<file path="config.mk">
export PLATFORM = ihp-sg13g2
export DESIGN_NAME = acc_exec_flat
export DESIGN_NICKNAME = d
export VERILOG_FILES = /design/src/rtl/acc_exec_if.sv /design/src/rtl/acc_exec.sv /design/src/flat_wrapper.sv
export SDC_FILE = /design/constraint.sdc
export NUM_CORES = 1
export LEC_CHECK = 0
export BUFFER_PORTS_ARGS = -buffer_cell sg13g2_buf_2
export CORE_MARGIN = 25
export CORE_UTILIZATION = 50
export DETAILED_ROUTE_END_ITERATION = 16
export PLACE_DENSITY = 0.82
export SLEW_MARGIN = 20
export SYNTH_ARGS = -nofsm -noshare
export SYNTH_HDL_FRONTEND = slang
export SYNTH_SLANG_ARGS = --single-unit
</file>
<file path="constraint.sdc">
create_clock -name clk -period 1.8 [get_ports clk]
set_input_delay 0.18 -clock clk [delete_from_list [all_inputs] [get_ports clk]]
set_output_delay 0.18 -clock clk [all_outputs]
set_load 0.02 [all_outputs]
</file>
<file path="src/rtl/acc_exec_if.sv">
// Instruction issue bundle from decode into the accumulator execution unit.
// Valid/ready handshake: an instruction transfers on a clock edge with in_valid && in_ready.
interface acc_exec_if;
    logic       in_valid;
    logic       in_ready;
    logic [2:0] acc_ctrl;
    logic [5:0] op;
    logic [2:0] rs_idx;
    logic [7:0] rs_val;
    logic [7:0] rt_val;
    logic [7:0] imm;

    modport master (
        output in_valid, acc_ctrl, op, rs_idx, rs_val, rt_val, imm,
        input  in_ready
    );

    modport slave (
        input  in_valid, acc_ctrl, op, rs_idx, rs_val, rt_val, imm,
        output in_ready
    );
endinterface

</file>
<file path="src/rtl/acc_exec.sv">
// Accumulator execution unit: applies a 3-bit control model to acc/EQ/memory/reg-write port.
// Latency 1 cycle for register models; memory models take ack latency + 1 (min 2 cycles).
// Backpressure: in_ready low while a memory request is outstanding; ACC_MEM_TIMEOUT_EN adds a 16-cycle abort.
module acc_exec (
    input  logic        clk,
    input  logic        rst_n,
    acc_exec_if.slave   issue,
    output logic [7:0]  acc,
    output logic        eq_flag,
    output logic        jump_valid,
    output logic [7:0]  jump_target,
    output logic        reg_we,
    output logic [2:0]  reg_waddr,
    output logic [7:0]  reg_wdata,
    output logic        mem_req,
    output logic        mem_we,
    output logic [7:0]  mem_addr,
    output logic [7:0]  mem_wdata,
    input  logic [7:0]  mem_rdata,
    input  logic        mem_ack,
    output logic        done,
    output logic        illegal
);

    typedef enum logic {IDLE, MEM} state_t;

    state_t     state_q, state_d;
    logic [7:0] acc_q, acc_d;
    logic       eq_q, eq_d;
    logic       ill_q, ill_d;
    logic       jv_q, jv_d;
    logic [7:0] jt_q, jt_d;
    logic       rwe_q, rwe_d;
    logic [2:0] rwa_q, rwa_d;
    logic [7:0] rwd_q, rwd_d;
    logic       mwe_q, mwe_d;
    logic [7:0] maddr_q, maddr_d;
    logic [7:0] mwdata_q, mwdata_d;
    logic       done_q, done_d;
`ifdef ACC_MEM_TIMEOUT_EN
    logic [4:0] cnt_q, cnt_d;
`endif

    logic [7:0] alu_b;
    logic [7:0] alu_r;

    // Opcode group 010 is the immediate form of the ALU ops.
    assign alu_b = (issue.op[5:3] == 3'b010) ? issue.imm : issue.rs_val;

    always_comb begin
        alu_r = acc_q + alu_b;
        case (issue.op[1:0])
            2'b00: alu_r = acc_q + alu_b;
            2'b01: alu_r = acc_q - alu_b;
            2'b10: alu_r = acc_q & alu_b;
            2'b11: alu_r = acc_q | alu_b;
            default: alu_r = acc_q + alu_b;
        endcase
    end

    always_comb begin
        state_d  = state_q;
        acc_d    = acc_q;
        eq_d     = eq_q;
        ill_d    = ill_q;
        jv_d     = 1'b0;
        jt_d     = jt_q;
        rwe_d    = 1'b0;
        rwa_d    = rwa_q;
        rwd_d    = rwd_q;
        mwe_d    = mwe_q;
        maddr_d  = maddr_q;
        mwdata_d = mwdata_q;
        done_d   = 1'b0;
`ifdef ACC_MEM_TIMEOUT_EN
        cnt_d    = cnt_q;
`endif
        case (state_q)
            IDLE: begin
                if (issue.in_valid) begin
                    done_d = 1'b1;
                    case (issue.acc_ctrl)
                        3'b000: ill_d = 1'b1;
                        3'b001: acc_d = alu_r;
                        3'b010: begin
                            if (issue.op[5:3] == 3'b110) begin
                                jv_d = 1'b1;
                                jt_d = acc_q;
                            end else if (issue.op[2:0] == 3'b101) begin
                                acc_d = {acc_q[6:0], 1'b0};
                            end else if (issue.op[2:0] == 3'b110) begin
                                acc_d = {1'b0, acc_q[7:1]};
                            end
                        end
                        3'b011: eq_d = (issue.rs_val == issue.rt_val);
                        3'b100: begin
                            if (eq_q) begin
                                jv_d = 1'b1;
                                jt_d = issue.imm;
                                eq_d = 1'b0;
                            end
                        end
                        3'b111: begin
                            rwe_d = 1'b1;
                            rwa_d = issue.rs_idx;
                            rwd_d = issue.imm;
                        end
                        default: begin
                            // Store (101) and load (110): retire later on the ack.
                            done_d   = 1'b0;
                            state_d  = MEM;
                            mwe_d    = ~issue.acc_ctrl[1];
                            maddr_d  = issue.imm;
                            mwdata_d = issue.acc_ctrl[1] ? mwdata_q : acc_q;
`ifdef ACC_MEM_TIMEOUT_EN
                            cnt_d    = 5'd0;
`endif
                        end
                    endcase
                end
            end
            MEM: begin
                if (mem_ack) begin
                    state_d = IDLE;
                    done_d  = 1'b1;
                    if (!mwe_q) acc_d = mem_rdata;
`ifdef ACC_MEM_TIMEOUT_EN
                end else if (cnt_q == 5'd15) begin
                    state_d = IDLE;
                    ill_d   = 1'b1;
                    done_d  = 1'b1;
                end else begin
                    cnt_d = cnt_q + 5'd1;
`endif
                end
            end
            default: state_d = IDLE;
        endcase
    end

    always_ff @(posedge clk or negedge rst_n) begin
        if (!rst_n) begin
            state_q  <= IDLE;
            acc_q    <= 8'h00;
            eq_q     <= 1'b0;
            ill_q    <= 1'b0;
            jv_q     <= 1'b0;
            jt_q     <= 8'h00;
            rwe_q    <= 1'b0;
            rwa_q    <= 3'd0;
            rwd_q    <= 8'h00;
            mwe_q    <= 1'b0;
            maddr_q  <= 8'h00;
            mwdata_q <= 8'h00;
            done_q   <= 1'b0;
`ifdef ACC_MEM_TIMEOUT_EN
            cnt_q    <= 5'd0;
`endif
        end else begin
            state_q  <= state_d;
            acc_q    <= acc_d;
            eq_q     <= eq_d;
            ill_q    <= ill_d;
            jv_q     <= jv_d;
            jt_q     <= jt_d;
            rwe_q    <= rwe_d;
            rwa_q    <= rwa_d;
            rwd_q    <= rwd_d;
            mwe_q    <= mwe_d;
            maddr_q  <= maddr_d;
            mwdata_q <= mwdata_d;
            done_q   <= done_d;
`ifdef ACC_MEM_TIMEOUT_EN
            cnt_q    <= cnt_d;
`endif
        end
    end

    assign issue.in_ready = (state_q == IDLE);
    assign mem_req        = (state_q == MEM);
    assign acc            = acc_q;
    assign eq_flag        = eq_q;
    assign illegal        = ill_q;
    assign jump_valid     = jv_q;
    assign jump_target    = jt_q;
    assign reg_we         = rwe_q;
    assign reg_waddr      = rwa_q;
    assign reg_wdata      = rwd_q;
    assign mem_we         = mwe_q;
    assign mem_addr       = maddr_q;
    assign mem_wdata      = mwdata_q;
    assign done           = done_q;

endmodule

</file>
<file path="src/flat_wrapper.sv">
// flat-port wrapper written by rule: the top's interface ports become plain ports
module acc_exec_flat 
  (clk, rst_n, acc, eq_flag, jump_valid, jump_target, reg_we, reg_waddr, reg_wdata, mem_req, mem_we, mem_addr, mem_wdata, mem_rdata, mem_ack, done, illegal, issue_in_valid, issue_acc_ctrl, issue_op, issue_rs_idx, issue_rs_val, issue_rt_val, issue_imm, issue_in_ready);
  acc_exec_if issue_i ();
  input  logic clk;
  input  logic rst_n;
  output logic [7:0] acc;
  output logic eq_flag;
  output logic jump_valid;
  output logic [7:0] jump_target;
  output logic reg_we;
  output logic [2:0] reg_waddr;
  output logic [7:0] reg_wdata;
  output logic mem_req;
  output logic mem_we;
  output logic [7:0] mem_addr;
  output logic [7:0] mem_wdata;
  input  logic [7:0] mem_rdata;
  input  logic mem_ack;
  output logic done;
  output logic illegal;
  input wire logic [$bits(issue_i.in_valid)-1:0] issue_in_valid;
  input wire logic [$bits(issue_i.acc_ctrl)-1:0] issue_acc_ctrl;
  input wire logic [$bits(issue_i.op)-1:0] issue_op;
  input wire logic [$bits(issue_i.rs_idx)-1:0] issue_rs_idx;
  input wire logic [$bits(issue_i.rs_val)-1:0] issue_rs_val;
  input wire logic [$bits(issue_i.rt_val)-1:0] issue_rt_val;
  input wire logic [$bits(issue_i.imm)-1:0] issue_imm;
  output wire logic [$bits(issue_i.in_ready)-1:0] issue_in_ready;
  assign issue_i.in_valid = issue_in_valid;
  assign issue_i.acc_ctrl = issue_acc_ctrl;
  assign issue_i.op = issue_op;
  assign issue_i.rs_idx = issue_rs_idx;
  assign issue_i.rs_val = issue_rs_val;
  assign issue_i.rt_val = issue_rt_val;
  assign issue_i.imm = issue_imm;
  assign issue_in_ready = issue_i.in_ready;
  acc_exec u_core (.clk(clk), .rst_n(rst_n), .issue(issue_i), .acc(acc), .eq_flag(eq_flag), .jump_valid(jump_valid), .jump_target(jump_target), .reg_we(reg_we), .reg_waddr(reg_waddr), .reg_wdata(reg_wdata), .mem_req(mem_req), .mem_we(mem_we), .mem_addr(mem_addr), .mem_wdata(mem_wdata), .mem_rdata(mem_rdata), .mem_ack(mem_ack), .done(done), .illegal(illegal));
endmodule
</file>
---- Yosys cells after proc, flatten, opt, wreduce, memory -nomap -nowiden ----
Index checks and enable logic that the tools add are counted.
word-level totals
  flip-flop bits (word level) ............. 50
  bits of input ports ..................... 48
  output and inout port bits .............. 51
  word-level logic and storage cells ...... 83
cells by class
  $add $sub $neg .......................... 2
  equal/unequal tests ..................... 21
  muxes and demuxes ....................... 30
  bitwise operators ....................... 5
  reduce and logical (&&, ||, !) cells .... 12
operator list
  cell                  count
  $mux W8               9
  $pmux W8 S2           3
  $pmux W8 S4           1
  $eq A3 B3 Y1 const B  5
  $mux W1               13
  $reduce_and A3 Y1     4
  $eq A3 B2 Y1 const B  3
  $add A8 B8 Y8         1
  $and A8 B8 Y8         1
  $eq A8 B8 Y1          1
  $or A8 B8 Y8          1
  $pmux W1 S2           4
  $sub A8 B8 Y8         1
  $ne A2 B2 Y1 const B  3
  $reduce_and A6 Y1     1
  $reduce_or A6 Y1      1
  $reduce_and A5 Y1     1
  $eq A2 B2 Y1 const B  2
  $ne A2 B1 Y1 const B  2
  $ne A4 B2 Y1 const B  1
  $reduce_and A4 Y1     1
  $reduce_bool A2 Y1    2
  $eq A3 B1 Y1 const B  1
  $logic_not A3 Y1      1
  5 further kinds       7

---- Logic depth before layout (Yosys ltp) ----
  depth in word-level cells ............... 7
  depth in mapped cells ................... 14
  gate-level depth less buffers ........... 11

---- Worst setup path after synthesis ----
OpenSTA, ideal clock, no wires.
  path kind ............................... in2reg
  from .................................... in issue_op[1]
  to ...................................... reg u_core.acc_q[7], in the netlist u_core.acc[7]
  library setup time ...................... 133 ps
  arrival time ............................ 1677 ps
  required time ........................... 1667 ps
  setup slack ............................. -10 ps
  cell stages on the path ................. 14
  buffers on the path ..................... 3
  cell sequence ........................... buf_4 -> nor2b_1 -> buf_4 -> buf_8 -> o21ai_1 -> nand4_1 -> nand4_1 -> o21ai_1 -> a22oi_1 -> nor2_2 -> mux2_1 -> a221oi_1 -> nor2b_1 -> a221oi_1
between the ends
  cells in the longest elaborated chain, start to end .. 6
  elaborated cells between the ends (all ways) .. 14
  those cells by class .................... eq/ne: 6; mux: 6; reduce/logical: 2
ends and longest elaborated chain
  element               line                source
  start, declared       flat_wrapper.sv:24  input wire logic [$bits(issue_i.op)-1:0] issue_op;
  $eq A3 B3 Y1          acc_exec.sv:89      end else if (issue.op[2:0] == 3'b101) begin
  $mux W8               acc_exec.sv:89
  $mux W8               acc_exec.sv:86      if (issue.op[5:3] == 3'b110) begin
  $pmux W8 S2           acc_exec.sv:82      case (issue.acc_ctrl)
  $mux W8               acc_exec.sv:80      if (issue.in_valid) begin
  $pmux W8 S2           acc_exec.sv:78      case (state_q)
  end signal, assigned  acc_exec.sv:144     acc_q <= 8'h00;
  end signal, assigned  acc_exec.sv:161     acc_q <= acc_d;
  end, declared         acc_exec.sv:28      logic [7:0] acc_q, acc_d;
Several ways; a longest one is shown, not always the timed one. The select of a mux whose other input is x is not followed.
A chain may end at the register's enable or synchronous reset.

---- Worst setup path in the final report ----
  from .................................... in issue_op[4]
  to ...................................... reg u_core.acc_q[7], in the netlist u_core.acc[7]
between the ends
  cells in the longest elaborated chain, start to end .. 7
  elaborated cells between the ends (all ways) .. 13
  those cells by class .................... add/sub: 2; eq/ne: 3; mux: 5; bitwise: 2; reduce/logical: 1
ends and longest elaborated chain
  element                                      line            source
  $eq A3 B2 Y1                                 acc_exec.sv:48  assign alu_b = (issue.op[5:3] == 3'b010) ? issue.imm : issue.rs_val;
  $mux W8                                      acc_exec.sv:48
  $sub A8 B8 Y8, or another cell as far along  acc_exec.sv:54  2'b01: alu_r = acc_q - alu_b;
  $pmux W8 S4                                  acc_exec.sv:52  case (issue.op[1:0])
  $pmux W8 S2                                  acc_exec.sv:82
  $mux W8                                      acc_exec.sv:80
  $pmux W8 S2                                  acc_exec.sv:78
Several ways; a longest one is shown, not always the timed one. The select of a mux whose other input is x is not followed.

==> flow_summary_export.csv <==
group,metric,value,unit
global_routing,overflow,0,
logic_synthesis,synth_area_leaders,"dfrbpq_1 (36%), mux2_1 (13%), o21ai_1 (6.6%)",
min_path,min_path_type,"in -> reg",
layout,final_cell_mix,"buf_2 (107), buf_1 (82), mux2_1 (50)",
layout,nNetsFinal,653,
global_routing,grt_pass1_vias,3823,
detailed_routing,via_per_inst,6.378,
timing,tightest_slew,0.3408,ns
cts,postCtsHoldBufs,0,
place,port-buffer-count,98,
global_routing,grt_pass1_wl,26.30,mm
floorplanning,fp.dieW,166.2,um
detailed_routing,avgRoutedWirePerCell,28.25,um
logic_synthesis,synthXorXnorAreaFrac,6.023,%
worst_setup_path,startpoint_type,"input pin",
worst_setup_path,path_class,"in -> reg",
detailed_routing,metal3_length,7.238,mm
timing,fin_hold_ws,0.09430,ns
timing,clock_skew,0.007708,ns
layout,fin_area,8081,um2
cts,clk_pin_slew,0.05,ns
layout,drive_above_1_share,22.33,%
timing,rsz0062_at_grt,"no",
cts,insertion_delay,0.24,ns
detailed_routing,initialDrtViolationCount,298,
cts,clockBufferDepth,2,
logic_synthesis,syn_avg_cell_area,15.10,um2
floorplanning,row_count,30,
place,postPlaceCellArea,7864,um2
worst_setup_path,worstPathMaxFanout,6,
timing,drv_fanout,0,
detailed_routing,antenna_left,0,
logic_synthesis,yosys.area_share.simple,19.28,%
cts,post_cts_resized,0,
floorplanning,die_area,27610,um2
logic_synthesis,synth_ff_type,"dfrbpq_1",
worst_setup_path,cp.arrival,1.80,ns
pwr,p_leak,358.5,nW
global_routing,track_usage,8.278,%
pwr,ir_drop,11.15,mV
logic_synthesis,muxShareOfSynthArea,14.60,%
worst_setup_path,endpoint_kind,"flip-flop",
timing,fmax,586.6,MHz
cts,cts_inserted_buffers,9,
layout,syn2layout_area_growth,19.76,%
floorplanning,nWellTaps,0,
detailed_routing,wl_metal4,1.094,mm
detailed_routing,wl,17.21,mm
logic_synthesis,syn-cell-area,6748,um2
timing,tns,0,ns
global_routing,antenna_found_initial,0,
logic_synthesis,synth_nets,495,
cts,cts_tree,"built",
detailed_routing,vias,3884,
place,gp_congestion,0.5392,
timing,setup_viol,0,
global_routing,grt_max_degree,9,
floorplanning,io_pins,99,
detailed_routing,drc,0,
place,hpwl,14.17,mm
cts,cts.sinks,50,
layout,fill_cells,716,
floorplanning,die_h,166.2,um
logic_synthesis,yosysWarnings,1,
cts,cts_setup_buffers,0,
logic_synthesis,synth_comb_area_leader,"simple AND/OR/NAND/NOR gates",
logic_synthesis,synth_cell_types,35,
worst_setup_path,critPathRequiredTime,1.90,ns
logic_synthesis,netlist.area_leader.share,36.30,%
logic_synthesis,synth_top_area_cell,"dfrbpq_1",
timing,relSlewSlack,86.41,%
logic_synthesis,synth-seq-cells,50,
run_status,status,"finished, final reports clean",
run,cap_violations,0,
timing,timing.final.crit_share,94.70,%
timing,slew_viol_final,0,
cts,cts_max_level,3,
timing,finalHoldViolCount,0,
detailed_routing,dr.pass1.iters,4,
logic_synthesis,yosysSeqAreaShare,36.30,%
detailed_routing,wl_metal2,8.873,mm
layout,final_common_cell,"buf_2",
cts,cts_root_buffer,"buf_4",
timing,min_period,1.705,ns
logic_synthesis,netlist_instances,447,
logic_synthesis,synth_compound_area_share,14.68,%
floorplanning,floorplan.initialDensity,51.44,%
layout,antenna_cells,0,
pwr,p_per_area,549.1,nW/um2
floorplanning,core,13120,um2
[per-layer routing]
metal   global-route usage [%]  share of wire (%)
Metal4                  0.3994                6.4
Metal3                   12.37                 42
Metal2                   21.41                 52
Metal5                       0                  0
[cells in the mapped netlist, drive strengths merged, types with 8 or more instances]
cell and number:
dfrbpq 50, xnor2 13, nor2 27, mux2 52, nand3 16, a21oi 35
nor2b 8, nor3 16, xor2 15, inv 21, buf 45, nand2 42
nand2b 10, o21ai 49
[where the power goes]
part	switching [mW]	internal, mW	total, mW
clock network	0.258	0.195	0.452
registers	0.151	1.99	2.14
logic	1.04	0.803	1.84
[metrics by stage]
step                power (mW)  util [%]  setup slack (ns)  std cells
floorplan                3.319         -          0.001008        447
global placement         3.931     59.94          -0.06805        594
detailed placement       3.991     59.94           -0.1487        594
CTS                      4.443     61.19           0.07416        609
global route             4.701     61.60          0.005259        609
finish                   4.438     61.60           0.09534        609
[state kept, by name, summed over array words and instances (netlist names)]
name / flops
u_core.jump_target: 8
u_core.mem_wdata: 8
u_core.done: 1
u_core.reg_we: 1
u_core.jump_valid: 1
u_core.acc: 8
u_core.mem_req: 1
u_core.illegal: 1
u_core.eq_flag: 1
u_core.reg_wdata: 8
u_core.mem_we: 1
u_core.reg_waddr: 3
u_core.mem_addr: 8
[final timing paths]
kind / to / start / slack, ns / cells past startpoint
worst max-delay path: u_core.acc[7] / issue_op[4] / 0.1 / 13
worst min-delay path: u_core.mem_req / mem_ack / 0.09 / 2
worst max register to register: u_core.acc[7] / u_core.acc[3] / 0.11 / 12
worst min register to register: u_core.illegal / u_core.illegal / 0.29 / 1
max in group asynchronous: u_core.jump_target[3] / rst_n / 1.16 / 3
min in group asynchronous: u_core.acc[7] / rst_n / 0.18 / 1
[cells by family (layout without fill, tap and decap cells)]
family,count (synthesis),after routing
AO/OA/AOI/OAI,102,102
AND/OR/NAND/NOR,148,148
XOR/XNOR,28,28
multiplexers,53,53
flip-flops,50,50
buffers and inverters,66,228
[area by class of cell]
type                            count  area (um2)  share of cell area [%]
Inverter                           21       119.8                   1.482
Clock inverter                      6       32.66                  0.4041
Clock buffer                        9       130.6                   1.617
Multi-Input combinational cell    331        3720                   46.03
Sequential cell                    50        2451                   30.33
Timing Repair Buffer              192        1628                   20.14
[critical path: stages]
cell and delay, ns:
buf_2 0.06, nor2b_2 0.16, nand2_2 0.11, buf_1 0.12, buf_2 0.13, mux2_2 0.18, xor2_1 0.21, buf_1 0.15
nand3_1 0.09, mux2_2 0.15, a21oi_1 0.08, nor2b_1 0.05, a221oi_1 0.14
Power figures use the tool's default switching activity.
